`config.mk`:
```
export PLATFORM = ihp-sg13g2
export DESIGN_NAME = isp_awb_gain
export DESIGN_NICKNAME = d
export VERILOG_FILES = /design/src/rtl/isp_pkg.sv /design/src/rtl/isp_seq_div.sv /design/src/rtl/isp_awb_gain.sv
export SDC_FILE = /design/constraint.sdc
export NUM_CORES = 2
export LEC_CHECK = 0
export BUFFER_PORTS_ARGS = -buffer_cell sg13g2_buf_2
export CELL_PAD_IN_SITES_DETAIL_PLACEMENT = 1
export CELL_PAD_IN_SITES_GLOBAL_PLACEMENT = 1
export CORE_UTILIZATION = 54
export DETAILED_ROUTE_END_ITERATION = 6
export PLACE_DENSITY = 0.95
export SKIP_CTS_REPAIR_TIMING = 1
export SYNTH_ARGS = -nofsm -noshare
export SYNTH_HDL_FRONTEND = slang
export SYNTH_SLANG_ARGS = --single-unit
export TNS_END_PERCENT = 30
```
`constraint.sdc`:
```
create_clock -name clk -period 19.6 [get_ports clk]
set_input_delay 1.96 -clock clk [delete_from_list [all_inputs] [get_ports clk]]
set_output_delay 1.96 -clock clk [all_outputs]
set_load 0.01 [all_outputs]
```
`src/rtl/isp_pkg.sv`:
```
// Shared types and constants for the ISP auto-white-balance stage.
package isp_pkg;

    localparam int GAIN_W = 10;

    // Gains are unsigned 2.8 fixed point.
    typedef logic [GAIN_W-1:0] gain_t;

    localparam gain_t GAIN_ONE = 10'h100;
    localparam gain_t GAIN_MAX = 10'h3FF;

    typedef enum logic [1:0] {
        IDLE,
        DIV_R,
        DIV_B,
        DONE
    } awb_state_t;

    typedef struct packed {
        logic [7:0] r;
        logic [7:0] g;
        logic [7:0] b;
    } pix_t;

endpackage

```
`src/rtl/isp_seq_div.sv`:
```
// Restoring divider, one quotient bit per cycle; the first bit is resolved on the start cycle,
// so the quotient is ready DVD_W cycles after start, flagged by a one-cycle done pulse.
module isp_seq_div #(
    parameter int DVD_W = 40,
    parameter int DVS_W = 32
) (
    input  logic             clk,
    input  logic             reset,
    input  logic             start,
    input  logic [DVD_W-1:0] dividend,
    input  logic [DVS_W-1:0] divisor,
    output logic             done,
    output logic [DVD_W-1:0] quotient
);

    localparam int CNT_W = $clog2(DVD_W + 1);

    logic [DVS_W-1:0] rem_q, dvs_q, src_rem, src_dvs, rem_n;
    logic [DVD_W-1:0] dvd_q, src_dvd, dvd_n;
    logic [DVS_W:0]   trial;
    logic             fits;
    logic [CNT_W-1:0] cnt_q;
    logic             run_q;

    // Quotient bits shift in at the bottom as dividend bits leave the top.
    always_comb begin
        src_rem = start ? '0 : rem_q;
        src_dvs = start ? divisor : dvs_q;
        src_dvd = start ? dividend : dvd_q;
        trial   = {src_rem, src_dvd[DVD_W-1]};
        fits    = trial >= {1'b0, src_dvs};
        rem_n   = fits ? DVS_W'(trial - {1'b0, src_dvs}) : trial[DVS_W-1:0];
        dvd_n   = {src_dvd[DVD_W-2:0], fits};
    end

    // NOTE: state registers use non-blocking assignments so every flop samples pre-edge values.
    always_ff @(posedge clk or posedge reset) begin
        if (reset) begin
            rem_q <= '0;
            dvs_q <= '0;
            dvd_q <= '0;
            cnt_q <= '0;
            run_q <= 1'b0;
            done  <= 1'b0;
        end else begin
            done <= 1'b0;
            if (start) begin
                rem_q <= rem_n;
                dvd_q <= dvd_n;
                dvs_q <= divisor;
                cnt_q <= CNT_W'(DVD_W - 1);
                run_q <= 1'b1;
            end else if (run_q) begin
                rem_q <= rem_n;
                dvd_q <= dvd_n;
                cnt_q <= cnt_q - 1'b1;
                if (cnt_q == CNT_W'(1)) begin
                    run_q <= 1'b0;
                    done  <= 1'b1;
                end
            end
        end
    end

    assign quotient = dvd_q;

endmodule

```
`src/rtl/isp_awb_gain.sv`:
```
// Gray-world auto-white-balance: per-frame channel sums, R/B gain division after frame end,
// and a 2-cycle gain pipeline whose gains switch only at frame start.
module isp_awb_gain
    import isp_pkg::*;
#(
    parameter int               ACC_W    = 32,
    parameter int               GAIN_W   = 10,
    parameter logic [GAIN_W-1:0] GAIN_MAX = 10'h3FF
) (
    input  logic              clk,
    input  logic              reset,
    input  logic              awb_en,
    input  logic              in_frame,
    input  pix_t              pix_in,
    input  logic              pix_in_vld,
    output pix_t              pix_out,
    output logic              pix_out_vld,
    output logic [GAIN_W-1:0] gain_r,
    output logic [GAIN_W-1:0] gain_b,
    output logic              busy,
    output logic              stats_ovf
);

    localparam int DVD_W  = ACC_W + 8;
    localparam int PROD_W = 8 + GAIN_W;
    localparam logic [GAIN_W-1:0] UNITY = GAIN_W'(GAIN_ONE);

    logic              in_frame_q, frame_rise, frame_fall;
    logic [ACC_W-1:0]  sum_r, sum_g, sum_b, snap_r, snap_g, snap_b;
    logic [ACC_W:0]    add_r, add_g, add_b;
    logic              add_ovf;
    awb_state_t        state, state_n;
    logic              div_start, div_done;
    logic [DVD_W-1:0]  div_dvd, quotient;
    logic [ACC_W-1:0]  div_dvs;
    logic [GAIN_W-1:0] shadow_r, shadow_b, res_r, res_b, quot_sat, gr_eff, gb_eff;
    logic [PROD_W-1:0] s1_prod_r, s1_prod_b;
    logic [7:0]        s1_g;
    logic              s1_vld;

    function automatic logic [7:0] round_sat(input logic [PROD_W-1:0] prod);
        logic [PROD_W:0] s;
        s = {1'b0, prod} + (PROD_W + 1)'(8'h80);
        return (|s[PROD_W:16]) ? 8'hFF : s[15:8];
    endfunction

    assign frame_rise = in_frame & ~in_frame_q;
    assign frame_fall = ~in_frame & in_frame_q;
    assign busy       = (state != IDLE);

    always_comb begin
        add_r   = {1'b0, sum_r} + (ACC_W + 1)'(pix_in.r);
        add_g   = {1'b0, sum_g} + (ACC_W + 1)'(pix_in.g);
        add_b   = {1'b0, sum_b} + (ACC_W + 1)'(pix_in.b);
        add_ovf = add_r[ACC_W] | add_g[ACC_W] | add_b[ACC_W];
    end

    // The R divide is launched straight from the live sums on the frame-end cycle so the
    // busy window is exactly two divides plus DONE.
    // NOTE: every output of this block is given a default first, so no latch can be inferred.
    always_comb begin
        state_n   = state;
        div_start = 1'b0;
        div_dvd   = {snap_g, 8'h00};
        div_dvs   = snap_r;
        unique case (state)
            IDLE: if (frame_fall) begin
                state_n   = DIV_R;
                div_start = (sum_r != '0);
                div_dvd   = {sum_g, 8'h00};
                div_dvs   = sum_r;
            end
            DIV_R: if (snap_r == '0 || div_done) begin
                state_n   = DIV_B;
                div_start = (snap_b != '0);
                div_dvs   = snap_b;
            end
            DIV_B: if (snap_b == '0 || div_done) state_n = DONE;
            DONE:  state_n = IDLE;
            default: state_n = IDLE;
        endcase
    end

    assign quot_sat = (quotient > DVD_W'(GAIN_MAX)) ? GAIN_MAX : quotient[GAIN_W-1:0];

    isp_seq_div #(
        .DVD_W(DVD_W),
        .DVS_W(ACC_W)
    ) u_div (
        .clk     (clk),
        .reset   (reset),
        .start   (div_start),
        .dividend(div_dvd),
        .divisor (div_dvs),
        .done    (div_done),
        .quotient(quotient)
    );

    always_ff @(posedge clk or posedge reset) begin
        if (reset) begin
            in_frame_q <= 1'b0;
            sum_r      <= '0;
            sum_g      <= '0;
            sum_b      <= '0;
            stats_ovf  <= 1'b0;
        end else begin
            in_frame_q <= in_frame;
            if (frame_rise) begin
                sum_r <= pix_in_vld ? ACC_W'(pix_in.r) : '0;
                sum_g <= pix_in_vld ? ACC_W'(pix_in.g) : '0;
                sum_b <= pix_in_vld ? ACC_W'(pix_in.b) : '0;
            end else if (pix_in_vld) begin
                sum_r <= add_r[ACC_W] ? '1 : add_r[ACC_W-1:0];
                sum_g <= add_g[ACC_W] ? '1 : add_g[ACC_W-1:0];
                sum_b <= add_b[ACC_W] ? '1 : add_b[ACC_W-1:0];
            end
            if ((frame_fall && state != IDLE) || (!frame_rise && pix_in_vld && add_ovf))
                stats_ovf <= 1'b1;
        end
    end

    // res_* start from the current shadow so a skipped divide keeps the previous gain.
    always_ff @(posedge clk or posedge reset) begin
        if (reset) begin
            state    <= IDLE;
            snap_r   <= '0;
            snap_g   <= '0;
            snap_b   <= '0;
            res_r    <= UNITY;
            res_b    <= UNITY;
            shadow_r <= UNITY;
            shadow_b <= UNITY;
            gain_r   <= UNITY;
            gain_b   <= UNITY;
        end else begin
            state <= state_n;
            if (state == IDLE && frame_fall) begin
                snap_r <= sum_r;
                snap_g <= sum_g;
                snap_b <= sum_b;
                res_r  <= shadow_r;
                res_b  <= shadow_b;
            end
            if (state == DIV_R && div_done) res_r <= quot_sat;
            if (state == DIV_B && div_done) res_b <= quot_sat;
            if (state == DONE) begin
                shadow_r <= res_r;
                shadow_b <= res_b;
            end
            if (frame_rise) begin
                gain_r <= (state == DONE) ? res_r : shadow_r;
                gain_b <= (state == DONE) ? res_b : shadow_b;
            end
        end
    end

    assign gr_eff = awb_en ? gain_r : UNITY;
    assign gb_eff = awb_en ? gain_b : UNITY;

    always_ff @(posedge clk or posedge reset) begin
        if (reset) begin
            s1_vld      <= 1'b0;
            s1_prod_r   <= '0;
            s1_prod_b   <= '0;
            s1_g        <= '0;
            pix_out_vld <= 1'b0;
            pix_out     <= '0;
        end else begin
            s1_vld      <= pix_in_vld;
            pix_out_vld <= s1_vld;
            if (pix_in_vld) begin
                s1_prod_r <= PROD_W'(pix_in.r) * PROD_W'(gr_eff);
                s1_prod_b <= PROD_W'(pix_in.b) * PROD_W'(gb_eff);
                s1_g      <= pix_in.g;
            end
            if (s1_vld) begin
                pix_out.r <= round_sat(s1_prod_r);
                pix_out.g <= s1_g;
                pix_out.b <= round_sat(s1_prod_b);
            end
        end
    end

endmodule

```
* Yosys cells after proc, flatten, opt, wreduce, memory -nomap -nowiden
Index checks and enable logic that the tools add are counted.
** Cells by class
- Add/sub/neg operators :: 7
- Multiply operators :: 2
- Order comparisons :: 2
- Equal/unequal tests :: 7
- Mux-type cells :: 51
- Bitwise operators :: 6
- Reduce and logical (&&, ||, !) cells :: 23
** Operator list (number)
- $mux W32 :: 16
- $mux W40 :: 5
- $add A32 B8 Y33 :: 3
- $mux W10 :: 9
- $logic_not A32 Y1 :: 2
- $pmux W32 S2 :: 1
- $reduce_bool A32 Y1 :: 2
- $gt A40 B10 Y1 const B :: 1
- $mux W8 :: 5
- $add A18 B8 Y19 const B :: 2
- $mul A8 B10 Y18 :: 2
- $ge A33 B32 Y1 :: 1
- $sub A32 B32 Y32 :: 1
- $mux W6 :: 2
- $reduce_bool A2 Y1 :: 5
- $mux W1 :: 8
- $pmux W2 S4 :: 1
- $eq A6 B1 Y1 const B :: 1
- $logic_and A1 B1 Y1 :: 6
- $mux W2 :: 3
- $ne A2 B2 Y1 const B :: 3
- $reduce_or A3 Y1 :: 2
- $sub A6 B1 Y6 const B :: 1
- $eq A2 B2 Y1 const B :: 2
- 9 further kinds :: 14
** Word-level totals
- Register bits :: 438
- Input port bits :: 29
- Output and inout port bits :: 47
- Word-level logic and storage cells :: 127

* Logic depth before layout (Yosys ltp)
- Depth in word-level cells :: 9
- Depth in mapped cells :: 27
- Depth with buffers taken out :: 19

* By module
Synthesis repeated with hierarchy kept, for this count alone.
** Second synthesis, totals
- Cells, all modules :: 3845
- Area total of the unflattened synthesis :: 54911.3 sq um
** Modules (own cells, without submodules)
- isp_awb_gain :: times used 1, cells an instance 2899, area an instance 41478.5 sq um, sequential area each 15284.5 sq um
- isp_seq_div :: times used 1, cells an instance 946, area an instance 13432.8 sq um, sequential area each 5486.7 sq um

* Worst setup path before layout
OpenSTA, ideal clock, no wires.
- Path type :: in2reg
- Start :: input pix_in[20] in the netlist's numbering
- End :: register s1_prod_r[15]
- Setup time :: 118 ps
- Arrival :: 4619 ps
- Data required time :: 19482 ps
- Slack :: 14863 ps
- Stages on the path :: 24
- Path buffers :: 6
- Path through :: buf_8 buf_8 nand4_1 a21o_1 a221oi_1 mux2_1 xor2_1 xor2_1 a21oi_2 a221oi_1 a21o_1 buf_2 o21ai_1 buf_4 and3_1 a221oi_1 buf_4 a21oi_2 o21ai_1 buf_4 mux2_1 o21ai_1 xnor2_1 mux2_1
** Between the ends
- Cells in the longest elaborated chain, start to end :: 1
** Ends and longest elaborated chain
- start, declared :: line isp_awb_gain.sv:14 : input pix_t pix_in,
- $mul A8 B10 Y18 :: line isp_awb_gain.sv:172 : s1_prod_r <= PROD_W'(pix_in.r) * PROD_W'(gr_eff);
- end signal, assigned :: line isp_awb_gain.sv:172
- end, declared :: line isp_awb_gain.sv:37 : logic [PROD_W-1:0] s1_prod_r, s1_prod_b;
Every way passes these cells.
A chain may end at the register's enable or synchronous reset.

* Worst setup path after layout
- Start :: input in_frame
- End :: register u_div.rem_q[0]
** Between the ends
- Cells in the longest elaborated chain, start to end :: 9
- Elaborated cells between the ends (all ways) :: 17
- Those cells by class :: add/sub: 1; order compare: 1; mux: 12; bitwise: 2; reduce/logical: 1
** Ends and longest elaborated chain
- start, declared :: line isp_awb_gain.sv:13 : input logic in_frame,
- $not A1 Y1 (*) :: line isp_awb_gain.sv:48 : assign frame_fall = ~in_frame & in_frame_q;
- $and A1 B1 Y1 (*) :: line isp_awb_gain.sv:48
- $mux W1, or another cell as far along :: line isp_awb_gain.sv:67 : IDLE: if (frame_fall) begin
- $pmux W1 S2, or another cell as far along :: line isp_awb_gain.sv:66 : unique case (state)
- $mux W40, or another cell as far along :: line isp_seq_div.sv:29 : src_dvd = start ? dividend : dvd_q;
- $sub A32 B32 Y32 / $ge A33 B32 Y1 (equally long branches) :: line isp_seq_div.sv:32, isp_seq_div.sv:31
- $mux W32 :: line isp_seq_div.sv:32 : rem_n = fits ? DVS_W'(trial - {1'b0, src_dvs}) : trial[DVS_W-1:0];
- $mux W32 :: line isp_seq_div.sv:53 : end else if (run_q) begin
- $mux W32 :: line isp_seq_div.sv:47 : if (start) begin
- end signal, assigned :: line isp_seq_div.sv:48 : rem_q <= rem_n;
- end signal, assigned :: line isp_seq_div.sv:54 : rem_q <= rem_n;
- end, declared :: line isp_seq_div.sv:18 : logic [DVS_W-1:0] rem_q, dvs_q, src_rem, src_dvs, rem_n;
Every way passes the cells marked *; elsewhere a longest branch is shown, timed or not. The select of a mux whose other input is x is not followed.

==> impl_results.md <==
* Vias in the first global route at 28000
* # DRC at 0
* Average wire per cell in the routed design at approximately 36 um
* Fin area at 0.0557 mm^2
* Run status: finished clean
* Fmax achieved at 169 MHz
* Worst slew slack as a fraction of its limit at 0.790
* Horizontal die dimension at 352 um
* Hold Fails Final Rpt at 0
* Main combinational cell family by area after synthesis: simple AND/OR/NAND/NOR gates
* Largest register FFs at 40
* Type of the most critical hold path: reg -> reg
* Overall power at 2.12 mW
* Number of antenna cells inserted at 0
* Power per cell area at approximately 38 mW/mm^2
* Synthesized area at 0.0544 mm^2
* CTS Sinks at about 420
* First-pass GRT wire length at a little over 200000 um
* Count of mapped cells out of synthesis at between 3000 and 4000
* Routed via count divided by cell count at 7.61
* Simple-gate share of the synthesized area at 0.229
* Final clock skew at 0.0119 ns
* Total wirelength of the detailed-routed design at 135000 um
* Placeable Area at 0.0994 mm^2
* Synth-to-layout area growth at 2.49%
* Average cell area after synthesis at 14.3 um^2
* Worst endpoint required time at 19.76 ns
* Predominant post-synthesis flop cell: dfrbpq_1
* Number of DRC violations after detailed-routing iteration 0 at around 2500
* Number of fillers in the final layout at 6766
* Post-place instance area at 0.0528 mm^2
* Worst-Margin Slew at 0.527 ns
* Maximum VDD drop at 0.000849 V
* Synthesized Nets at 3825
* Maximum fanout count along the critical path at 8
* Xor/xnor share of the synthesized area at 0.0724
* Count of vias placed by the detailed router at approximately 29000
* Largest net degree at the start of global routing at 9
* Total gr overflow at 0
* Number of maximum-capacitance violations at 0
* Kind of start point of the critical path: input pin
* Total half-perimeter wirelength after legalization and detailed placement at 92500 um
* Number of placement rows at 83
* H-tree depth reported by CTS at 3
* Distinct cell type count after synthesis at 38
* Count of antenna-violating nets left after detailed routing at 0
* Portion of the clock cycle consumed by the worst path in the final layout at 0.301
* Worst endpoint data arrival time at 6.07 ns
* Setup violators final at 0
* Crit path kind: in -> reg
* Die height at 352 um
* Final Slew Violations at 0
* Number of well taps at 0
* Clock tree root driver cell: buf_16
* Initial Utilization at 0.547
* RSZ-0062 raised after global routing: false
* Worst-case reg-to-reg path depth at 24
* Summed negative setup slack over all endpoints at 0 ns
* Total CTS buffers at 62
* 1st-pass router iterations at 5
* Number of top-level pins at between 70 and 80
* Total of warnings raised by yosys at 1
* Cell repeated most along the worst path: buf_1
* Footprint of the flip-flops and latches at about 0.021 mm^2
* Clock insertion delay at the later pin of the skew report at approximately 0.3 ns
* Static leakage at ~2600 nW
* Category of the worst setup path capture point: flop
* Commonest non-fill, non-tap cell in the layout: dfrbpq_1
* CTS tree: done
* Area fraction in compound gates after synthesis at 0.168
* Multiplexer share of the synthesized area at 0.0547
* Number of max-fanout violations in the final report at 0
* Antenna violations before repair at 0
* Number of buffers on the longest clock path at 3
* #FFs+latches synth at 424
* Weighted congestion reported at the end of routability-driven placement at 0.494
* Top library cells by usage in the layout, fill and taps aside: dfrbpq_1 (424), nand2_1 (394), o21ai_1 (369)
* Final critical-path required period at 5.91 ns
* DIE AREA at around 0.12 mm^2
* Overall Global Routing Usage at 0.139
* Multi-input gate area in the final layout at 0.0285 mm^2
* Register area share after synthesis at 0.382
* NumNets Final at roughly 3800
* Clock-pin slew on the worst setup and hold paths at 0.03 ns
* CP max stage delay at between 0.3 and 0.4 ns
* Cell type of the slowest stage on the worst timing path: o21ai_1
* Fraction of final layout cells with drive strength greater than 1 at 0.0426
* IO Port Bufs at 75
* Count of cells along the worst hold path at 2
==> synthesized netlist by cell type (13+ instances only) <==
cell type,instances,area share
or3_1,13,0.0030
nand4_1,32,0.0064
or2_1,62,0.010
nor2b_1,39,0.0065
nand3_1,168,0.028
a21oi_1,297,0.050
buf_4,52,0.014
dfrbpq_1,424,0.38
nor4_1,46,0.0092
nand2b_1,75,0.013
buf_2,101,0.017
nor2_1,296,0.040
nand3b_1,16,0.0037
and2_1,134,0.022
buf_1,290,0.039
and4_1,35,0.0093
mux2_1,164,0.055
xor2_1,92,0.025
xnor2_1,179,0.048
o21ai_1,369,0.062
a221oi_1,51,0.014
nand2_1,394,0.053
inv_1,102,0.010
and3_1,25,0.0058
a22oi_1,121,0.024
nor3_1,89,0.015
a21o_1,77,0.018
buf_8,25,0.011
==> path summary, 6_finish.rpt <==
check / endpoint / slack, ns / start
min: pix_out[2]$_DFFE_PP0P_ / 0.29 / pix_out[2]$_DFFE_PP0P_
max: u_div.rem_q[0]$_DFFE_PP0P_ / 13.69 / in_frame
min reg2reg: pix_out[2]$_DFFE_PP0P_ / 0.29 / pix_out[2]$_DFFE_PP0P_
max in group asynchronous: u_div.dvs_q[18]$_DFF_PP0_ / 15.34 / reset
max reg2reg: u_div.rem_q[0]$_DFFE_PP0P_ / 14.70 / sum_r[20]$_DFFE_PP0P_
min in group asynchronous: s1_prod_r[7]$_DFFE_PP0P_ / 2.05 / reset
==> routing by layer <==
metal,up-vias,wire length (um),track usage
Metal4,40,11200,0.0122
Metal2,13900,69200,0.363
Metal5,-,230,0.000222
Metal3,1602,54400,0.197
Metal1,13200,-,-
==> critical path, delay by kind of cell <==
family | cells | cell delay, ns
compound gates | 7 | 1.32
xor+xnor | 1 | 0.12
buf+inv | 8 | 1.55
simple gates | 9 | 1.11
==> logic make-up (layout without fill, tap and decap cells) <==
group	Yosys count	in the layout
buffers and inverters	575	556
and+or+nand+nor	1442	1442
muxes	164	164
DFF	424	424
xor gates and xnor gates	271	271
AOI/OAI and AO/OA	920	920
==> per-stage QoR <==
stage	worst slack (ns)	hold WS, ns	util	cells
after floorplan	10.30	0.191	-	3796
after global placement	13.71	0.281	0.531	3712
after detailed placement	13.46	0.285	0.531	3712
after CTS	13.78	0.294	0.561	3777
after global routing	13.33	0.314	0.561	3777
final	13.69	0.292	0.561	3777
==> report_power, final <==
| part | total (mW) | switching [mW] | internal, mW |
|---|---|---|---|
| registers | 1.22 | 0.0267 | 1.20 |
| clock network | 0.758 | 0.274 | 0.482 |
| logic | 0.137 | 0.0886 | 0.0479 |
==> cell type report <==
cell class / count / area share
Clock buffer: 65 / 0.0529
Timing Repair Buffer: 388 / 0.0530
Sequential cell: 424 / 0.373
Inverter: 103 / 0.0101
Multi-Input combinational cell: 2797 / 0.511
(Power assumes the default switching activity.)
